File: config.mk
export PLATFORM = ihp-sg13g2
export DESIGN_NAME = venda_troco_flat
export DESIGN_NICKNAME = d
export VERILOG_FILES = /design/src/rtl/venda_troco_if.sv /design/src/rtl/venda_troco.sv /design/src/flat_wrapper.sv
export SDC_FILE = /design/constraint.sdc
export NUM_CORES = 1
export LEC_CHECK = 0
export ABC_CLOCK_PERIOD_IN_PS = 2000
export BUFFER_PORTS_ARGS = -buffer_cell sg13g2_buf_2
export CORE_UTILIZATION = 46
export CTS_BUF_LIST = sg13g2_buf_16
export DETAILED_ROUTE_END_ITERATION = 8
export PLACE_DENSITY = 0.69
export SLEW_MARGIN = 10
export SYNTH_ARGS = -nofsm -noshare
export SYNTH_HDL_FRONTEND = slang
export SYNTH_SLANG_ARGS = --single-unit
File: constraint.sdc
create_clock -name clk -period 2 [get_ports clk]
set_input_delay 0.2 -clock clk [delete_from_list [all_inputs] [get_ports clk]]
set_output_delay 0.2 -clock clk [all_outputs]
set_load 0.005 [all_outputs]
File: src/rtl/venda_troco_if.sv
// Coin/change bus between the coin source, the vending controller and the
// change hopper. The controller sits on the slave side.
interface venda_troco_if #(
  parameter int COIN_W = 5,
  parameter int SUM_W  = 7
);
  logic [SUM_W-1:0]  price;
  logic [COIN_W-1:0] coin;
  logic              coin_valid;
  logic              coin_ready;
  logic              coin_reject;
  logic              cancel;
  logic              vendeu;
  logic [COIN_W-1:0] chg_coin;
  logic              chg_valid;
  logic              chg_ready;
  logic [SUM_W-1:0]  soma;
  logic              busy;

  modport master (
    output price, coin, coin_valid, cancel, chg_ready,
    input  coin_ready, coin_reject, vendeu, chg_coin, chg_valid, soma, busy
  );

  modport slave (
    input  price, coin, coin_valid, cancel, chg_ready,
    output coin_ready, coin_reject, vendeu, chg_coin, chg_valid, soma, busy
  );
endinterface

File: src/rtl/venda_troco.sv
// Vending controller with change return. Collects legal coins, latches the
// price on the first coin of a sale, vends once the balance covers it and
// pays back the remainder greedily, one coin per hopper handshake.
module venda_troco #(
  parameter int COIN_W = 5,
  parameter int SUM_W  = 7,
  parameter int D0     = 5,
  parameter int D1     = 10,
  parameter int D2     = 20
) (
  input logic          clk,
  input logic          reset,
  venda_troco_if.slave bus
);
  typedef enum logic [1:0] {COLLECT, CHECK, VEND, CHANGE} state_t;

  localparam logic [COIN_W-1:0] D0_C = COIN_W'(D0);
  localparam logic [COIN_W-1:0] D1_C = COIN_W'(D1);
  localparam logic [COIN_W-1:0] D2_C = COIN_W'(D2);
  localparam logic [SUM_W-1:0]  D0_S = SUM_W'(D0);
  localparam logic [SUM_W-1:0]  D1_S = SUM_W'(D1);
  localparam logic [SUM_W-1:0]  D2_S = SUM_W'(D2);

  state_t            state_q, state_n;
  logic [SUM_W-1:0]  soma_q, soma_n;
  logic [SUM_W-1:0]  price_q, price_n;
  logic              reject_q, reject_n;
  logic [SUM_W:0]    sum_w;
  logic              coin_legal;
  logic              coin_fits;
  logic [COIN_W-1:0] chg_val;
  logic [SUM_W-1:0]  chg_ext;
  logic              chg_vld;

  // Largest denomination not exceeding the balance; zero for a residue below D0.
  function automatic logic [COIN_W-1:0] greedy_coin(input logic [SUM_W-1:0] s);
    if (s >= D2_S)      return D2_C;
    else if (s >= D1_S) return D1_C;
    else if (s >= D0_S) return D0_C;
    else                return '0;
  endfunction

  // One extra bit on the sum exposes overflow instead of letting it wrap.
  assign sum_w      = (SUM_W+1)'(soma_q) + (SUM_W+1)'(bus.coin);
  assign coin_fits  = ~sum_w[SUM_W];
  assign coin_legal = (bus.coin == D0_C) || (bus.coin == D1_C) || (bus.coin == D2_C);
  assign chg_val    = greedy_coin(soma_q);
  assign chg_ext    = SUM_W'(chg_val);
  assign chg_vld    = (state_q == CHANGE) && (soma_q >= D0_S);

  // State, balance, latched price and the registered reject pulse.
  always_ff @(posedge clk or negedge reset) begin
    if (!reset) begin
      state_q  <= COLLECT;
      soma_q   <= '0;
      price_q  <= '0;
      reject_q <= 1'b0;
    end else begin
      state_q  <= state_n;
      soma_q   <= soma_n;
      price_q  <= price_n;
      reject_q <= reject_n;
    end
  end

  // Next-state, balance update and reject decision.
  always_comb begin
    state_n  = state_q;
    soma_n   = soma_q;
    price_n  = price_q;
    reject_n = 1'b0;
    case (state_q)
      COLLECT: begin
        // A cancel with money inside takes priority; a coin offered alongside is refused.
        if (bus.cancel && (soma_q != '0)) begin
          state_n  = CHANGE;
          reject_n = bus.coin_valid;
        end else if (bus.coin_valid) begin
          if (coin_legal && coin_fits) begin
            soma_n  = sum_w[SUM_W-1:0];
            if (soma_q == '0) price_n = bus.price;
            state_n = CHECK;
          end else begin
            reject_n = 1'b1;
          end
        end
      end
      CHECK: begin
        reject_n = bus.coin_valid;
        // A zero price never sells; coins just keep accumulating.
        if ((price_q != '0) && (soma_q >= price_q)) state_n = VEND;
        else                                         state_n = COLLECT;
      end
      VEND: begin
        reject_n = bus.coin_valid;
        soma_n   = soma_q - price_q;
        state_n  = (soma_q != price_q) ? CHANGE : COLLECT;
      end
      CHANGE: begin
        reject_n = bus.coin_valid;
        // Anything below the smallest coin cannot be paid back and is dropped.
        if (soma_q < D0_S) begin
          soma_n  = '0;
          state_n = COLLECT;
        end else if (bus.chg_ready) begin
          soma_n = soma_q - chg_ext;
          if (soma_q == chg_ext) state_n = COLLECT;
        end
      end
      default: state_n = COLLECT;
    endcase
  end

  assign bus.coin_ready  = (state_q == COLLECT);
  assign bus.coin_reject = reject_q;
  assign bus.vendeu      = (state_q == VEND);
  assign bus.chg_valid   = chg_vld;
  assign bus.chg_coin    = chg_vld ? chg_val : '0;
  assign bus.soma        = soma_q;
  assign bus.busy        = (state_q != COLLECT);
endmodule

File: src/flat_wrapper.sv
// flat-port wrapper written by rule: the top's interface ports become plain ports
module venda_troco_flat 
#(
  parameter int COIN_W = 5,
  parameter int SUM_W  = 7,
  parameter int D0     = 5,
  parameter int D1     = 10,
  parameter int D2     = 20
)
  (clk, reset, bus_price, bus_coin, bus_coin_valid, bus_cancel, bus_chg_ready, bus_coin_ready, bus_coin_reject, bus_vendeu, bus_chg_coin, bus_chg_valid, bus_soma, bus_busy);
  venda_troco_if #(.COIN_W(COIN_W), .SUM_W(SUM_W)) bus_i ();
  input logic clk;
  input logic reset;
  input wire logic [$bits(bus_i.price)-1:0] bus_price;
  input wire logic [$bits(bus_i.coin)-1:0] bus_coin;
  input wire logic [$bits(bus_i.coin_valid)-1:0] bus_coin_valid;
  input wire logic [$bits(bus_i.cancel)-1:0] bus_cancel;
  input wire logic [$bits(bus_i.chg_ready)-1:0] bus_chg_ready;
  output wire logic [$bits(bus_i.coin_ready)-1:0] bus_coin_ready;
  output wire logic [$bits(bus_i.coin_reject)-1:0] bus_coin_reject;
  output wire logic [$bits(bus_i.vendeu)-1:0] bus_vendeu;
  output wire logic [$bits(bus_i.chg_coin)-1:0] bus_chg_coin;
  output wire logic [$bits(bus_i.chg_valid)-1:0] bus_chg_valid;
  output wire logic [$bits(bus_i.soma)-1:0] bus_soma;
  output wire logic [$bits(bus_i.busy)-1:0] bus_busy;
  assign bus_i.price = bus_price;
  assign bus_i.coin = bus_coin;
  assign bus_i.coin_valid = bus_coin_valid;
  assign bus_i.cancel = bus_cancel;
  assign bus_i.chg_ready = bus_chg_ready;
  assign bus_coin_ready = bus_i.coin_ready;
  assign bus_coin_reject = bus_i.coin_reject;
  assign bus_vendeu = bus_i.vendeu;
  assign bus_chg_coin = bus_i.chg_coin;
  assign bus_chg_valid = bus_i.chg_valid;
  assign bus_soma = bus_i.soma;
  assign bus_busy = bus_i.busy;
  venda_troco #(.COIN_W(COIN_W), .SUM_W(SUM_W), .D0(D0), .D1(D1), .D2(D2)) u_core (.clk(clk), .reset(reset), .bus(bus_i));
endmodule
==> flow_metrics.env, run 1 <==
export IMPL_syn_to_final_growth_pct=16.5
export IMPL_hold_viol_final=0
export IMPL_rrSetupSlack_ps=350
export IMPL_syn_area_per_cell_um2=12.8
export IMPL_first_global_vias=2061
export IMPL_p_seq_share_pct=28.1
export IMPL_wl_per_cell_um=24.7
export IMPL_power_frac_comb_pct=53.2
export IMPL_syn_area_um2=3320
export IMPL_synth_nets=276
export IMPL_tapCellCount=0
export IMPL_yosysWarningCount=1
export IMPL_p_sw_w=0.00106
export IMPL_fp_dieW_um=120
export IMPL_vias=2035
export IMPL_start_util_pct=47.3
export IMPL_worstSetupStartpointType="register"
export IMPL_synth_top_cell_area_share_pct=25.1
export IMPL_clkSinkCount=17
export IMPL_swShare_pct=40.2
export IMPL_drc_errors=0
export IMPL_cp_arrival_ps=1470
export IMPL_cts_clk_slew_worst_paths_ps=20
export IMPL_cts_resized=0
export IMPL_cts_setup_buffers=0
export IMPL_yosysTopAreaCell="dfrbpq_1"
export IMPL_die_h_um=120
export IMPL_cts_root_buf="buf_16"
export IMPL_fin_worst_skew_ps=0.918
export IMPL_grt_pass1_wl_um=12600
export IMPL_track_usage_pct=7.81
export IMPL_fp_coreArea_um2=7030
export IMPL_clock_fmax_mhz=597
export IMPL_grt_max_degree=9
export IMPL_row_count=22
export IMPL_internal_power_w=0.00157
export IMPL_fillers=423
export IMPL_die_area_um2=14400
export IMPL_ys_ff_latch=17
export IMPL_routed_wl_um=7630
export IMPL_synth_ff_type="dfrbpq_1"
export IMPL_pre_cts_slack_ps=319
export IMPL_vias_per_cell=6.59
export IMPL_cts_inserted_buffers=5
export IMPL_drv_fanout=0
export IMPL_worstMarginPinSlew_ps=357
export IMPL_portBuffers=33
export IMPL_drtIter0Drc=124
export IMPL_leakage_nw=216
export IMPL_cp_cell_sequence="buf_1 -> buf_1 -> o21ai_1 -> nand3b_1 -> nand2b_1 -> inv_1 -> and3_1 -> buf_2"
export IMPL_cts_buffer_depth=2
export IMPL_ys_seq_area_share_pct=25.1
export IMPL_synth_cell_type_count=33
export IMPL_io_pins=34
export IMPL_setup_viol=0
export IMPL_crit_path_frequent_cell="buf_1"
export IMPL_finalCritPeriodShare_pct=83.7
export IMPL_synth_area_top_cells="dfrbpq_1 25%, o21ai_1 7.9%, mux2_1 5.5%"
export IMPL_fin_nets=325
export IMPL_rsz0062_at_grt="false"
export IMPL_fin_ws_ps=325
export IMPL_pwr_density_cell_nw_per_um2=681
export IMPL_overflow=0
export IMPL_period_needed_ps=1670
export IMPL_insertion_delay_ps=130
export IMPL_slowest_stage="dfrbpq_1"
export IMPL_path_buf_inv=4
export IMPL_maxSlewHeadroom_pct=85.7
export IMPL_fin_tns_setup_ps=0
export IMPL_hold_path_class="in2reg"
export IMPL_ir_drop_mv=4.42
export IMPL_final_antenna_net_count=0
export IMPL_crit_fanout=8
export IMPL_cts_tree="done"
export IMPL_antenna_found_initial=0
export IMPL_endpoint_kind="primary output"
export IMPL_crit_type="reg2out"
export IMPL_cap_violations=0
export IMPL_power_frac_clock_pct=18.7
export IMPL_critPathRequiredTime_ps=1800
export IMPL_place_hpwl_um=6110
export IMPL_drive_above_1_share_pct=14.6
export IMPL_routabilityCongestion=0.488
export IMPL_antenna_cells=0
export IMPL_max_stage_delay_ps=270
export IMPL_cts_hold_buf=0
export IMPL_synthCells=259
export IMPL_critPathTopFamily="buffers and inverters"
export IMPL_drt_pass1_iterations=4
export IMPL_final_max_slew_violation_count=0
export IMPL_cts_max_level=2
export IMPL_status="complete, no violations"
worst min-delay path, stage by stage:
cell and delay [ps]:
buf_2 60, inv_1 50, nor2_1 40
final timing paths:
| kind | depth (start not counted) | endpoint | startpoint |
|---|---|---|---|
| hold reg to reg | 1 | u_core.price_q[2] | u_core.price_q[2] |
| hold / removal | 3 | u_core.bus.coin_reject | bus_coin_valid |
| min in group asynchronous | 1 | u_core.price_q[5] | reset |
| setup reg to reg | 8 | u_core.bus.soma[5] | u_core.bus.soma[2] |
| max in group asynchronous | 2 | u_core.bus.soma[0] | reset |
| setup / recovery | 8 | bus_chg_coin[3] | u_core.bus.soma[2] |
registers in the layout, summed over array words and instances (netlist names):
name and count:
u_core.price_q 7, u_core.state_q 2, u_core.bus.soma 7, u_core.bus.coin_reject 1
power groups by stage:
stage	Sequential [W]	Combinational, W	Clock [W]
global placement	0.000740	0.00135	0
CTS	0.000739	0.00139	0.000498
global route	0.000756	0.00156	0.000514
floorplan	0.000710	0.00102	0
finish	0.000739	0.00140	0.000493
detailed placement	0.000742	0.00137	0
layer usage:
| layer | global-route usage [%] | wire [um] | up-vias |
|---|---|---|---|
| Metal1 | - | - | 1029 |
| Metal2 | 19.3 | 3800 | 941 |
| Metal3 | 12.5 | 3510 | 65 |
| Metal4 | 0.333 | 315 | 0 |
| Metal5 | 0 | 0 | - |
kinds of logic after synthesis:
kind of cell | Yosys count | share of synthesized area, %
AO/OA/AOI/OAI | 68 | 21.6
XOR/XNOR | 18 | 7.87
buffers and inverters | 32 | 7.81
AND/OR/NAND/NOR | 114 | 32.1
flip-flops | 17 | 25.1
multiplexers | 10 | 5.46
cells in the mapped netlist, types with 2 or more instances:
master,n
a21o_1,3
and3_1,4
nor2_1,20
xor2_1,6
and2_1,8
nor2b_1,8
o21ai_1,29
dfrbpq_1,17
nand2b_1,8
a21oi_2,4
and4_1,2
buf_1,8
nor4_1,3
nand3b_1,5
or4_1,4
or2_1,3
nor3_1,9
nand2_1,20
a22oi_1,8
xnor2_1,12
inv_1,18
a21oi_1,14
mux2_1,10
nand3_1,13
a221oi_1,10
nand4_1,3
buf_8,3
buf_2,2
layout by cell type, fill, tap and decap left out, drive strengths merged, types with 2 or more instances in the layout:
cell    netlist  layout
buf          14      61
o21ai        29      29
inv          18      21
nand2        20      20
nor2         20      20
a21oi        18      18
dfrbpq       17      17
nand3        13      13
xnor2        12      12
a221oi       10      10
mux2         10      10
nor3         10      10
nand2b        9       9
nor2b         8       8
and2          8       8
a22oi         8       8
xor2          6       6
nand3b        5       5
and3          4       4
or4           4       4
nor4          4       4
or2           3       3
nand4         3       3
a21o          3       3
and4          2       2
layout make-up:
cell class | count | area, um^2 | share of cell area (%)
Sequential cell | 17 | 833 | 21.5
Timing Repair Buffer | 56 | 466 | 12.1
Inverter | 18 | 98.0 | 2.53
Clock buffer | 5 | 227 | 5.86
Multi-Input combinational cell | 210 | 2230 | 57.6
Clock inverter | 3 | 16.3 | 0.422
per-stage QoR:
stage               power, W  cells  hold slack, ps  cell area (um^2)  utilization (%)
CTS                  0.00262    309             242              3870             55.1
floorplan            0.00173    259             297              3320                -
detailed placement   0.00211    301             343              3630             51.6
global route         0.00283    309             253              3870             55.1
global placement     0.00209    301             342              3630             51.6
finish               0.00263    309             251              3870             55.1
No activity file was read; power rests on OpenSTA's default activity.
==> inputs of run 2 (changes only) <==
--- a/config.mk
+++ b/config.mk
@@ -5,12 +5,13 @@
 export SDC_FILE = /design/constraint.sdc
 export NUM_CORES = 1
 export LEC_CHECK = 0
-export ABC_CLOCK_PERIOD_IN_PS = 2000
+export ABC_AREA = 1
+export ABC_CLOCK_PERIOD_IN_PS = 1480
 export BUFFER_PORTS_ARGS = -buffer_cell sg13g2_buf_2
 export CORE_UTILIZATION = 46
 export CTS_BUF_LIST = sg13g2_buf_16
 export DETAILED_ROUTE_END_ITERATION = 8
-export PLACE_DENSITY = 0.69
+export PLACE_DENSITY = 0.72
 export SLEW_MARGIN = 10
 export SYNTH_ARGS = -nofsm -noshare
 export SYNTH_HDL_FRONTEND = slang
==> constraint.sdc (replaced) <==
create_clock -name clk -period 1.48 [get_ports clk]
set_input_delay 0.148 -clock clk [delete_from_list [all_inputs] [get_ports clk]]
set_output_delay 0.148 -clock clk [all_outputs]
set_load 0.005 [all_outputs]
==> run 2 against run 1 <==
Critical path depth rose by 7. Synthesized cell count rose by 6.6%. Largest power group unchanged. Design area rose by 2.4%. Clock-buffer cell count did not move. Global-route usage fell by 0.90 points. Flip-flop and latch count did not move.
==> flow_metrics.env, run 2 <==
export IMPL_status="complete, no violations"
export IMPL_grt_pass1_wl_um=10500
export IMPL_cp_cell_sequence="inv_1 -> nand2_2 -> nand2_2 -> nand2_1 -> nand3_1 -> buf_2 -> nor2_1 -> inv_1 -> nand2_1 -> inv_1 -> nor2_1 -> o21ai_1 -> nand3_1 -> nand2_1 -> nand2_1"
export IMPL_maxSlewHeadroom_pct=89.4
export IMPL_synthCells=276
export IMPL_ir_drop_mv=8.49
export IMPL_seqCellArea_um2=840
export IMPL_synth_mux_area_share_pct=0
export IMPL_yosys_area_share_simple_pct=45.5
export IMPL_antenna_found_initial=0
export IMPL_hold_path_class="in2reg"
export IMPL_overflow=0
export IMPL_synth_top_cell_area_share_pct=28.1
export IMPL_syn_area_um2=2970
export IMPL_die_area_um2=13300
export IMPL_io_pins=34
export IMPL_ys_seq_area_share_pct=28.1
export IMPL_routed_wl_um=7150
export IMPL_final_cell_mix="60 x nand2_1, 44 x inv_1, 37 x buf_2"
export IMPL_final_common_cell="nand2_1"
export IMPL_cts_root_buf="buf_16"
export IMPL_start_util_pct=49.3
export IMPL_grt_max_degree=9
export IMPL_clock_fmax_mhz=678
export IMPL_fin_nets=371
export IMPL_cts_tree="done"
export IMPL_vias_per_cell=5.53
export IMPL_drv_fanout=0
export IMPL_syn_area_per_cell_um2=10.8
export IMPL_whs_ps=174
export IMPL_clkSinkCount=17
export IMPL_fin_worst_skew_ps=2.86
export IMPL_crit_type="reg2reg"
export IMPL_synth_commonest_cells="75 x nand2_1, 41 x inv_1, 28 x nor2_1, 20 x o21ai_1, 18 x nand3_1"
export IMPL_drt_pass1_iterations=4
export IMPL_tapCellCount=0
export IMPL_stdcell_count=355
export IMPL_synth_cell_type_count=26
export IMPL_critPathRequiredTime_ps=1500
export IMPL_pwr_density_cell_nw_per_um2=1030
export IMPL_fin_ws_ps=4.92
export IMPL_crit_path_frequent_cell="nand2_1"
export IMPL_synth_xor_area_share_pct=4.89
export IMPL_hold_viol_final=0
export IMPL_cap_violations=0
export IMPL_period_needed_ps=1480
export IMPL_final_antenna_net_count=0
export IMPL_slowest_stage="dfrbpq_2"
export IMPL_synth_comb_area_leader="simple AND/OR/NAND/NOR gates"
export IMPL_first_global_vias=1743
export IMPL_endpoint_kind="register"
export IMPL_finalCritPeriodShare_pct=99.7
export IMPL_die_h_um=115
export IMPL_synth_ff_type="dfrbpq_1"
export IMPL_leakage_nw=149
export IMPL_vias=1962
export IMPL_syn_to_final_growth_pct=33.5
export IMPL_cts_max_level=2
export IMPL_worstMarginPinSlew_ps=265
export IMPL_drtIter0Drc=157
export IMPL_setup_viol=0
export IMPL_pre_cts_slack_ps=-46.8
export IMPL_crit_fanout=6
export IMPL_cts_clk_slew_worst_paths_ps=20
export IMPL_ys_ff_latch=17
export IMPL_yosysWarningCount=1
export IMPL_fp_coreArea_um2=6020
export IMPL_cts_inserted_buffers=5
export IMPL_insertion_delay_ps=130
export IMPL_synth_area_top_cells="dfrbpq_1 28%, nand2_1 18%, inv_1 7.5%"
export IMPL_cts_buffer_depth=2
export IMPL_portBuffers=33
export IMPL_drive_above_1_share_pct=26.2
export IMPL_routabilityCongestion=0.505
export IMPL_place_hpwl_um=5400
export IMPL_final_max_slew_violation_count=0
export IMPL_yosys_cell_count_top_type="nand2_1"
export IMPL_antenna_cells=0
export IMPL_cp_arrival_ps=1490
export IMPL_fillers=353
export IMPL_dp_cells=320
export IMPL_cts_hold_buf=0
export IMPL_wl_per_cell_um=20.1
export IMPL_track_usage_pct=6.91
export IMPL_synth_nets=293
export IMPL_multi_input_area_um2=1970
export IMPL_fp_dieW_um=115
export IMPL_row_count=20
export IMPL_drc_errors=0
export IMPL_synth_compound_area_share_pct=12.8
export IMPL_worstSetupStartpointType="register"
export IMPL_rsz0062_at_grt="true"
export IMPL_max_stage_delay_ps=220
export IMPL_yosysTopAreaCell="dfrbpq_1"
-- run 2: cell types whose count changed after synthesis, sizes merged, moves of 5 or more --
| cell | previous run | this run |
|---|---|---|
| nand2 | 20 | 84 |
| inv | 18 | 43 |
| nor2 | 20 | 33 |
| buf | 14 | 2 |
| mux2 | 10 | 0 |
| a221oi | 10 | 1 |
| o21ai | 29 | 20 |
| nor3 | 10 | 3 |
| xnor2 | 12 | 5 |
| a22oi | 8 | 3 |
| and2 | 8 | 3 |
| nand3 | 13 | 18 |
-- run 2: kinds of logic (layout without fill, tap and decap cells) --
group	after synthesis	after routing
buf+inv	45	124
flops	17	17
compound gates	40	40
xor+xnor	10	10
simple gates	164	164
-- run 2: metrics by stage --
stage / util, % / setup TNS [ps] / power, W / cell area (um^2)
6_report: 65.8 / 0 / 0.00406 / 3960
4_1_cts: 60.4 / 0 / 0.00372 / 3640
3_3_place_gp: 56.0 / -138 / 0.00299 / 3370
3_5_place_dp: 56.0 / -119 / 0.00301 / 3370
5_1_grt: 65.8 / -782 / 0.00436 / 3960
2_1_floorplan: - / 0 / 0.00243 / 2970
-- run 2: power breakdown --
part	switching, W	total, W	internal, W
Clock	0.000172	0.000669	0.000497
Combinational	0.00139	0.00234	0.000948
Sequential	0.000148	0.00106	0.000912
Total	0.00171	0.00406	0.00236
-- run 2: repair_timing --
item                                   CTS  global route
setup endpoints to repair                9            16
endpoints found under the hold margin    0             0
pin swaps                                0            17
setup buffers                            2            25
gates cloned                             0             0
resized for setup                        2            33
-- run 2: worst max-delay path: cells and delay by family (launching register included) --
| kind | cells | cell delay (ps) |
|---|---|---|
| AND/OR/NAND/NOR | 10 | 700 |
| buffers and inverters | 4 | 350 |
| flip-flops | 1 | 220 |
| AO/OA/AOI/OAI | 1 | 90 |
-- run 2: layout make-up --
type	count	area share (%)
clock buffer	5	5.72
clock inverter	3	0.412
inverter	43	6.00
multi-input combinational	214	49.8
sequential	17	21.2
timing repair buffer	73	16.8
-- run 2: path summary, 6_finish.rpt --
kind	depth (start not counted)	slack, ps	end	from
worst max-delay path	15	5	u_core.bus.soma[1]	u_core.bus.soma[1]
worst min-delay path	3	170	u_core.bus.coin_reject	bus_coin_valid
worst max register to register	15	5	u_core.bus.soma[1]	u_core.bus.soma[1]
worst min register to register	2	310	u_core.price_q[3]	u_core.price_q[3]
max in group asynchronous	2	960	u_core.bus.soma[6]	reset
min in group asynchronous	1	190	u_core.bus.coin_reject	reset
-- run 2: routing by layer --
layer   share of wire (%)  vias up  track usage [%]  wire length (um)
Metal1                  -     1041                -                 -
Metal2                 53      860             17.3              3770
Metal3                 42       61             10.8              2990
Metal4                5.5        0            0.350               391
Metal5                  0        -                0                 0
==> inputs of run 3 (changes only) <==
--- a/config.mk
+++ b/config.mk
@@ -8,10 +8,10 @@
 export ABC_AREA = 1
 export ABC_CLOCK_PERIOD_IN_PS = 1480
 export BUFFER_PORTS_ARGS = -buffer_cell sg13g2_buf_2
-export CORE_UTILIZATION = 46
+export CORE_UTILIZATION = 45
 export CTS_BUF_LIST = sg13g2_buf_16
 export DETAILED_ROUTE_END_ITERATION = 8
-export PLACE_DENSITY = 0.72
+export PLACE_DENSITY = 0.71
 export SLEW_MARGIN = 10
 export SYNTH_ARGS = -nofsm -noshare
 export SYNTH_HDL_FRONTEND = slang
==> run 3 against run 2 <==
The run now ends with setup timing unresolved. Fmax is 2.1% lower. Non-clock buffer count is 6 lower. Worst hold slack better by 6.0 ps. Clock-buffer cell count stayed put. Core utilization is 5.7 points lower. Clock skew is 1.4 ps lower. Largest cell class unchanged. Largest power group unchanged. Highest routed layer unchanged.
==> flow_metrics.env, run 3 (synthesized netlist as in run 2, its figures left out) <==
export IMPL_portBuffers=33
export IMPL_maxSlewHeadroom_pct=85.7
export IMPL_drt_metal2_wl_um=3740
export IMPL_period_needed_ps=1510
export IMPL_drv_fanout=0
export IMPL_pre_cts_slack_ps=29.9
export IMPL_fin_ws_ps=-26.5
export IMPL_cts_clk_slew_worst_paths_ps=20
export IMPL_drt_pass1_iterations=4
export IMPL_hold_viol_final=0
export IMPL_placedInstanceArea_um2=3410
export IMPL_stdcell_area_um2=3850
export IMPL_grt_pass1_wl_um=10400
export IMPL_routabilityCongestion=0.475
export IMPL_worstSetupStartpointType="register"
export IMPL_power_frac_clock_pct=17.1
export IMPL_die_h_um=116
export IMPL_start_util_pct=46.4
export IMPL_row_count=21
export IMPL_power_frac_comb_pct=56.4
export IMPL_route_metal4_wl_um=379
export IMPL_wl_per_cell_um=19.6
export IMPL_final_cell_mix="67 x nand2_1, 41 x inv_1, 37 x buf_2"
export IMPL_leakage_nw=178
export IMPL_wl_metal3_um=2730
export IMPL_p_seq_share_pct=26.5
export IMPL_finalCritPeriodShare_pct=102
export IMPL_die_area_um2=13500
export IMPL_clock_fmax_mhz=664
export IMPL_fin_nets=365
export IMPL_status="finished with violations"
export IMPL_first_global_vias=1746
export IMPL_drtIter0Drc=92
export IMPL_overflow=0
export IMPL_drc_errors=0
export IMPL_final_antenna_net_count=0
export IMPL_tapCellCount=0
export IMPL_track_usage_pct=6.84
export IMPL_setup_viol=1
export IMPL_routed_wl_um=6850
export IMPL_cts_root_buf="buf_16"
export IMPL_grt_max_degree=9
export IMPL_cp_arrival_ps=1530
export IMPL_max_stage_delay_ps=210
export IMPL_cts_max_level=2
export IMPL_cts_hold_buf=0
export IMPL_place_hpwl_um=5430
export IMPL_io_pins=34
export IMPL_fp_dieW_um=116
export IMPL_antenna_found_initial=0
export IMPL_crit_fanout=7
export IMPL_whs_ps=180
export IMPL_cp_cell_sequence="buf_2 -> o21ai_1 -> nand3_1 -> buf_1 -> buf_1 -> nand2_2 -> nand4_1 -> nand2b_1 -> o21ai_1 -> inv_1 -> a21oi_2 -> inv_1"
export IMPL_slowest_stage="dfrbpq_2"
export IMPL_endpoint_kind="register"
export IMPL_cts_buffer_depth=2
export IMPL_violations="setup timing"
export IMPL_fillers=396
export IMPL_pwr_density_cell_nw_per_um2=1030
export IMPL_worstMarginPinSlew_ps=359
export IMPL_drive_above_1_share_pct=24.1
export IMPL_fp_coreArea_um2=6400
export IMPL_hold_path_class="in2reg"
export IMPL_p_sw_w=0.00164
export IMPL_cts_tree="done"
export IMPL_antenna_cells=0
export IMPL_clkSinkCount=17
export IMPL_swShare_pct=41.5
export IMPL_final_max_slew_violation_count=0
export IMPL_final_common_cell="nand2_1"
export IMPL_insertion_delay_ps=130
export IMPL_ir_drop_mv=6.82
export IMPL_internal_power_w=0.00231
export IMPL_finalPower_w=0.00395
export IMPL_cts_inserted_buffers=5
export IMPL_rsz0062_at_grt="true"
export IMPL_cap_violations=0
export IMPL_vias_per_cell=5.37
export IMPL_finalCoreUtilization_pct=60.1
export IMPL_crit_type="reg2reg"
export IMPL_critPathRequiredTime_ps=1500
export IMPL_syn_to_final_growth_pct=29.6
export IMPL_vias=1874
export IMPL_fin_worst_skew_ps=1.48
[run 3: cell count changes in the layout (fill, tap and decap cells not counted), sizes merged]
cell,change
buf,-6
[run 3: area by class of cell]
type,instances,area (um^2),area share (%)
multi-input combinational,214,1930,50.1
sequential,17,838,21.8
timing repair buffer,67,593,15.4
inverter,43,243,6.32
clock buffer,5,227,5.90
clock inverter,3,16.3,0.425
[run 3: repair_timing]
item	in CTS	in global routing
setup buffers	0	14
resized for setup	0	22
endpoints found under the setup margin	0	14
[run 3: power by group through the flow]
stage               Clock, W  Combinational, W  Sequential [W]
floorplan                  0           0.00138         0.00105
global placement           0           0.00198         0.00103
detailed placement         0           0.00200         0.00104
CTS                 0.000681           0.00201         0.00103
global route        0.000704           0.00248         0.00107
finish              0.000674           0.00223         0.00105
[run 3: routing by layer]
| metal | vias to the layer above | GRT usage [%] | share of wire (%) |
|---|---|---|---|
| Metal1 | 1026 | - | - |
| Metal2 | 781 | 18.3 | 55 |
| Metal3 | 67 | 9.96 | 40 |
| Metal4 | 0 | 0.211 | 5.5 |
| Metal5 | - | 0 | 0 |
[run 3: critical path, delay by kind of cell (launching register included)]
kind | cells | cell delay (ps)
DFF | 1 | 210
buffers and inverters | 5 | 400
and+or+nand+nor | 4 | 440
AOI/OAI and AO/OA | 3 | 340
[run 3: path summary, 6_finish.rpt]
path                                          from                     end  slack [ps]  cells after the start
min in group asynchronous                    reset      u_core.bus.soma[6]         220                      1
worst max-delay path            u_core.bus.soma[2]       u_core.state_q[0]         -30                     12
max in group asynchronous                    reset       u_core.price_q[0]         960                      2
worst min-delay path                bus_coin_valid  u_core.bus.coin_reject         180                      3
worst max register to register  u_core.bus.soma[2]       u_core.state_q[0]         -30                     12
worst min register to register   u_core.price_q[3]       u_core.price_q[3]         310                      2
[run 3: per-stage QoR]
stage	std cells	setup TNS, ps
3_3_place_gp	327	0
2_1_floorplan	276	0
6_report	349	-26.5
5_1_grt	349	-357
4_1_cts	335	0
3_5_place_dp	327	0
